<file path="src/rtl/snn_pkg.sv">
// Shared SNN datapath types: encoder FSM states, AER transmit phases and
// default geometry for the spike encoder and decoder.
package snn_pkg;

  localparam int N_DEFAULT         = 256;
  localparam int PIX_W_DEFAULT     = 8;
  localparam int MIN_LEVEL_DEFAULT = 1;

  typedef enum logic [2:0] {
    IDLE,
    SCAN,
    REQ,
    ACK_LOW,
    DONE
  } enc_state_t;

  // Phases of the transmit side of a four-phase AER link.
  typedef enum logic [1:0] {
    AER_IDLE,
    AER_WAIT_ACK_LOW,
    AER_REQ
  } aer_phase_t;

endpackage

</file>
<file path="src/rtl/aer_tx_handshake.sv">
// Transmit side of a four-phase AER link.
// Handshake: send is a one-cycle request from the owner, and the address is
// captured on it. req rises only while ack is low. The address changes only
// while req is low. accepted pulses in the cycle req and ack are both high,
// and req drops on that edge. idle means no transfer is in flight and ack has
// returned low.
module aer_tx_handshake
  import snn_pkg::*;
#(
  parameter int M = 8
) (
  input  logic         clk,
  input  logic         rst,
  input  logic         send,
  input  logic [M-1:0] send_addr,
  input  logic         ack,
  output logic         req,
  output logic [M-1:0] addr,
  output logic         accepted,
  output logic         idle
);

  aer_phase_t phase_q;
  aer_phase_t phase_d;

  // Phase register; reset drops req at once.
  always_ff @(posedge clk or posedge rst) begin
    if (rst) phase_q <= AER_IDLE;
    else     phase_q <= phase_d;
  end

  // A send that finds ack still high, such as an orphaned ack left over
  // from a reset, is held until ack goes low.
  always_comb begin
    phase_d = phase_q;
    unique case (phase_q)
      AER_IDLE:         if (send) phase_d = ack ? AER_WAIT_ACK_LOW : AER_REQ;
      AER_WAIT_ACK_LOW: if (!ack) phase_d = AER_REQ;
      AER_REQ:          if (ack)  phase_d = AER_IDLE;
      default:          phase_d = AER_IDLE;
    endcase
  end

  // The address register loads only from the idle phase, so it is stable while req is high.
  always_ff @(posedge clk or posedge rst) begin
    if (rst)                             addr <= '0;
    else if (phase_q == AER_IDLE && send) addr <= send_addr;
  end

  // Link outputs and status toward the owner.
  always_comb begin
    req      = (phase_q == AER_REQ);
    accepted = (phase_q == AER_REQ) && ack;
    idle     = (phase_q == AER_IDLE) && !ack;
  end

endmodule

</file>
<file path="src/rtl/aer_spike_encoder.sv">
// Rank-order spike encoder. It buffers one image and scans it from the
// highest intensity level down to MIN_LEVEL. Within each level it scans in
// ascending address order and emits one AER event for each pixel whose value
// equals the current level.
module aer_spike_encoder
  import snn_pkg::*;
#(
  parameter  int N         = N_DEFAULT,
  parameter  int PIX_W     = PIX_W_DEFAULT,
  parameter  int MIN_LEVEL = MIN_LEVEL_DEFAULT,
  localparam int M         = $clog2(N)
) (
  input  logic             CLK,
  input  logic             RST,
  input  logic             IMG_WE,
  input  logic [M-1:0]     IMG_WADDR,
  input  logic [PIX_W-1:0] IMG_WDATA,
  input  logic             START,
  input  logic             INFERENCE_DONE,
  output logic [M-1:0]     AERIN_ADDR,
  output logic             AERIN_REQ,
  input  logic             AERIN_ACK,
  output logic             BUSY,
  output logic             IMAGE_DONE,
  output logic [M:0]       EVENT_CNT,
  output enc_state_t       DBG_STATE
);

  localparam logic [PIX_W-1:0] LEVEL_MAX = '1;
  localparam logic [PIX_W-1:0] LEVEL_MIN = PIX_W'(MIN_LEVEL);
  localparam logic [M-1:0]     ADDR_LAST = M'(N - 1);

  logic [PIX_W-1:0] pix [N];

  enc_state_t       state_q;
  enc_state_t       state_d;
  logic [PIX_W-1:0] level_q;
  logic [PIX_W-1:0] next_level;
  logic [M-1:0]     scan_addr_q;
  logic [M-1:0]     next_addr;
  logic [M:0]       cnt_q;
  logic             stop_q;
  logic             match;
  logic             last_pos;
  logic             send;
  logic             hs_accepted;
  logic             hs_idle;

  // The pixel buffer has no reset. It accepts writes only while idle.
  always_ff @(posedge CLK) begin
    if (IMG_WE && state_q == IDLE) pix[IMG_WADDR] <= IMG_WDATA;
  end

  assign match    = (pix[scan_addr_q] == level_q);
  assign last_pos = (scan_addr_q == ADDR_LAST) && (level_q == LEVEL_MIN);
  assign send     = (state_q == SCAN) && match && !INFERENCE_DONE;

  // Scan position step: wrap the address and drop one level at the end of a row.
  always_comb begin
    if (scan_addr_q == ADDR_LAST) begin
      next_addr  = '0;
      next_level = level_q - PIX_W'(1);
    end else begin
      next_addr  = scan_addr_q + M'(1);
      next_level = level_q;
    end
  end

  // FSM state register.
  always_ff @(posedge CLK or posedge RST) begin
    if (RST) state_q <= IDLE;
    else     state_q <= state_d;
  end

  // Next state. An early stop in SCAN wins over a match. In REQ and ACK_LOW
  // the stop waits for the current handshake to finish.
  always_comb begin
    state_d = state_q;
    unique case (state_q)
      IDLE:    if (START) state_d = SCAN;
      SCAN: begin
        if (INFERENCE_DONE) state_d = DONE;
        else if (match)     state_d = REQ;
        else if (last_pos)  state_d = DONE;
      end
      REQ:     if (hs_accepted) state_d = ACK_LOW;
      ACK_LOW: begin
        if (hs_idle) state_d = (stop_q || INFERENCE_DONE || last_pos) ? DONE : SCAN;
      end
      DONE:    state_d = IDLE;
      default: state_d = IDLE;
    endcase
  end

  // Scan position, stop latch and event counter.
  always_ff @(posedge CLK or posedge RST) begin
    if (RST) begin
      level_q     <= LEVEL_MAX;
      scan_addr_q <= '0;
      stop_q      <= 1'b0;
      cnt_q       <= '0;
    end else begin
      unique case (state_q)
        IDLE: begin
          if (START) begin
            level_q     <= LEVEL_MAX;
            scan_addr_q <= '0;
            stop_q      <= 1'b0;
            cnt_q       <= '0;
          end
        end
        SCAN: begin
          if (!INFERENCE_DONE && !match && !last_pos) begin
            level_q     <= next_level;
            scan_addr_q <= next_addr;
          end
        end
        REQ: begin
          if (INFERENCE_DONE) stop_q <= 1'b1;
          if (hs_accepted)    cnt_q  <= cnt_q + (M+1)'(1);
        end
        ACK_LOW: begin
          if (INFERENCE_DONE) stop_q <= 1'b1;
          if (hs_idle && !last_pos) begin
            level_q     <= next_level;
            scan_addr_q <= next_addr;
          end
        end
        default: ;
      endcase
    end
  end

  // Status outputs, decoded from the registered state.
  always_comb begin
    BUSY       = (state_q != IDLE);
    IMAGE_DONE = (state_q == DONE);
    EVENT_CNT  = cnt_q;
    DBG_STATE  = state_q;
  end

  aer_tx_handshake #(.M(M)) u_tx (
    .clk       (CLK),
    .rst       (RST),
    .send      (send),
    .send_addr (scan_addr_q),
    .ack       (AERIN_ACK),
    .req       (AERIN_REQ),
    .addr      (AERIN_ADDR),
    .accepted  (hs_accepted),
    .idle      (hs_idle)
  );

endmodule

</file>
<file path="config.mk">
export PLATFORM = asap7
export DESIGN_NAME = aer_spike_encoder
export DESIGN_NICKNAME = d
export VERILOG_FILES = /design/src/rtl/snn_pkg.sv /design/src/rtl/aer_tx_handshake.sv /design/src/rtl/aer_spike_encoder.sv
export SDC_FILE = /design/constraint.sdc
export NUM_CORES = 2
export LEC_CHECK = 0
export BUFFER_PORTS_ARGS = -buffer_cell BUFx4_ASAP7_75t_R
export CORE_MARGIN = 1.2
export CORE_UTILIZATION = 63
export CORNER = TC
export CTS_CLUSTER_SIZE = 28
export DETAILED_ROUTE_END_ITERATION = 10
export PLACE_DENSITY = 0.91
export SLEW_MARGIN = 0
export SYNTH_ARGS = -nofsm -noshare
export SYNTH_HDL_FRONTEND = slang
export SYNTH_HIERARCHICAL = 1
export SYNTH_MINIMUM_KEEP_SIZE = 0
export SYNTH_SLANG_ARGS = --single-unit
</file>
<file path="constraint.sdc">
# times in ps, capacitances in fF
create_clock -name CLK -period 760 [get_ports CLK]
set_input_delay 76 -clock CLK [delete_from_list [all_inputs] [get_ports CLK]]
set_output_delay 76 -clock CLK [all_outputs]
set_load 1 [all_outputs]
</file>
==> out/metrics.yaml <==
floorplan:
  fp.dieW_um: 49.9
  start_util_pct: 63.5
  dieArea_um2: 2490
  dieHeight_um: 49.9
  core_area_um2: 2240
  num_rows: 175
  io_pins: 45
logic_synthesis:
  synth_flop_cell: "DFFHQNx1"
  yosys_warnings: 33
  synthArstFlopShare_pct: 1.87
  synth-simple-area-share_pct: 25.7
  synthCells: 11300
  synthAdderAreaFrac_pct: 0
  synth_compound_area_share_pct: 23.4
  synth_xor_area_share_pct: 0.0462
  synth_seq_area_share_pct: 43.1
  syn-cell-area_um2: 1420
  synth_comb_area_leader: "simple AND/OR/NAND/NOR gates"
  synth_seq_cells: 2087
  synth_cell_types: 49
  syn_area_per_cell_um2: 0.126
layout:
  n_fill_cell: 9535
  layout.nets: 10634
  antenna_cells: 0
  drive_above_1_share_pct: 15.4
  finish.utilization_pct: 64.5
  area_delta_synth_final_pct: 1.68
  design_area_um2: 1450
clock_network:
  clock-root-buffer: "BUFx16f"
  insertion_delay_ps: 112
  htreeDepth: 3
  postCtsSetupRepairBufs: 0
  cts.sinks: 2087
  clock_path_buffers: 3
  cts_tree: "built"
  cts_buffers: 105
  clk_pin_slew_ps: 19
timing:
  tns_ps: 0
  relSlewSlack_pct: -20.8
  fin_ws_ps: 12.4
  rsz0062_at_grt: "no"
  timing.final.crit_share_pct: 98.4
  period_minus_slack_ps: 748
  worst_pin_slew_ps: 387
  hold_violations: 0
  slew_viol_final: 40
  fmax_ghz: 1.34
  finalClockSkew_ps: 14.3
  finalSetupViolCount: 0
route:
  route.detailed.wl_per_inst_um: 2.99
  drc: 0
  postRouteAntennaNets: 0
  vias: 98565
  drtPass1Iterations: 5
  drtIter0Drc: 2755
  vias_per_cell: 8.85
  routed_wl_mm: 33.3
global_routing:
  grt_pass1_vias: 87465
  grt_max_degree: 105
  grt_usage_pct: 15.4
  grt.overflow.total: 0
  grt_pass1_wl_mm: 49.3
hold_path:
  hold_class: "in2reg"
worst_setup_path:
  critPathKind: "reg2reg"
  end_kind: "flop"
  cp_max_fo: 52
  start_kind: "flop"
  critPathRequiredTime_ps: 842
  crit_arrival_ps: 830
placed_design:
  place.gp.congestion: 0.623
  portBuffers: 44
  dp_worst_setup_slack_ps: 58.7
  place_hpwl_mm: 20.6
  placed_cell_area_um2: 1380
power:
  powerDensity_nw_per_um2: 6650
  ir_drop_uv: 3500
  p_leak_nw: 1380
  fin_total_pwr_mw: 9.61
run_status:
  status: "finished with violations"
  violations: "slew limit"
job:
  drv_cap: 0
==> logic make-up after synthesis <==
group | count (synthesis)
AND/OR/NAND/NOR | 4136
flip-flops | 2087
AO/OA/AOI/OAI | 3327
buffers and inverters | 1744
XOR/XNOR | 4
other | 2
==> critical path: stages, from the launching register on <==
cell,delay (ps)
DFFASRHQNx1,98
NOR2x1,36
BUFx10,37
BUFx3,55
OA211x2,43
OR5x1,44
AND3x1,29
OA221x2,39
OR4x1,47
XNOR2x2,34
AND5x1,40
AND5x1,47
AND2x2,38
NAND3x2,33
NAND2x1,22
OA21x2,24
==> worst paths after layout <==
check	to	from	cells after the start	slack, ps
max in group asynchronous	level_q[6]$_DFFE_PP1P_	RST	5	611
min in group asynchronous	u_tx/addr[4]$_DFFE_PP0P_	RST	4	27
worst max-delay path	u_tx/addr[6]$_DFFE_PP0P_	scan_addr_q[1]$_DFFE_PP0P_	15	12
worst min-delay path	pix[80][5]$_DFFE_PP_	IMG_WDATA[5]	2	17
worst min register to register	pix[121][3]$_DFFE_PP_	pix[121][3]$_DFFE_PP_	2	68
worst max register to register	u_tx/addr[6]$_DFFE_PP0P_	scan_addr_q[1]$_DFFE_PP0P_	15	12
==> report_power, final <==
group | switching (mW) | total, mW | internal [mW] | leakage, nW
combinational | 1.49 | 2.76 | 1.27 | 838
clock | 1.18 | 2.87 | 1.69 | 96.2
sequential | 0.239 | 3.98 | 3.74 | 444
==> cell usage after synthesis, types with 30 or more instances <==
master       count  area share, %
AO21x1        2211             14
NOR2x1        2113             13
DFFHQNx1      2048             42
NAND2x1       1211            7.5
BUFx2          995            5.1
INVx1          651            2.0
OA211x2        625            5.1
AND2x2         225            1.4
AND3x1         215            1.3
OR3x1          185            1.1
AO33x2         158            1.6
OA21x2         108           0.78
OR4x1           74           0.53
OAI21x1         73           0.60
BUFx3           70           0.43
OR2x2           43           0.26
DFFASRHQNx1     39            1.0
AND4x1          30           0.22
AO221x1         30           0.31
==> flip-flops by register name, summed over array words and instances (netlist names) <==
signal,count
stop_q,1
scan_addr_q,8
EVENT_CNT,9
u_tx/phase_q,2
u_tx/addr,8
pix,2048
DBG_STATE,3
level_q,8
==> what timing repair did <==
| action | CTS | global route |
|---|---|---|
| resized for setup | 0 | 0 |
| hold buffers | 5 | 0 |
| endpoints found under the hold margin | 21 | 0 |
==> metrics by stage <==
step | hold slack, ps | std cells
finish | 17.1 | 11137
global route | 13.3 | 11137
CTS | 4.56 | 11136
detailed placement | 67.4 | 10937
global placement | 67.6 | 10937
floorplan | 65.8 | 11337
==> layout by cell type (no fill, tap or decap), types with 158 or more instances in the layout <==
cell type,n
AND2x2,225
AND3x1,215
AO21x1,2211
AO33x2,158
DFFHQNx1,2048
INVx1,649
NAND2x1,1211
NOR2x1,2113
OA211x2,625
OR3x1,185
==> final cells by class <==
| cell class | count | area, um2 | share of cell area (%) |
|---|---|---|---|
| timing repair buffer | 258 | 30.0 | 2.07 |
| multi-input combinational | 7467 | 698 | 48.3 |
| clock buffer | 156 | 56.6 | 3.92 |
| clock inverter | 38 | 5.10 | 0.353 |
| sequential | 2087 | 612 | 42.3 |
| tie | 39 | 1.71 | 0.118 |
| tap | 438 | 12.8 | 0.884 |
| inverter | 654 | 28.9 | 2.00 |
==> layer usage <==
| layer | share of wire (%) | global-route usage, % | routed length (um) | up-vias |
|---|---|---|---|---|
| M1 | - | - | - | 36146 |
| M2 | 30 | 34.7 | 9850 | 52406 |
| M3 | 49 | 32.1 | 16200 | 9081 |
| M4 | 18 | 5.19 | 6040 | 863 |
| M5 | 3.2 | 3.02 | 1080 | 65 |
| M6 | 0.40 | 0.327 | 133 | 4 |
| M7 | 0.0060 | 0 | 2 | - |
(Power assumes the default switching activity.)
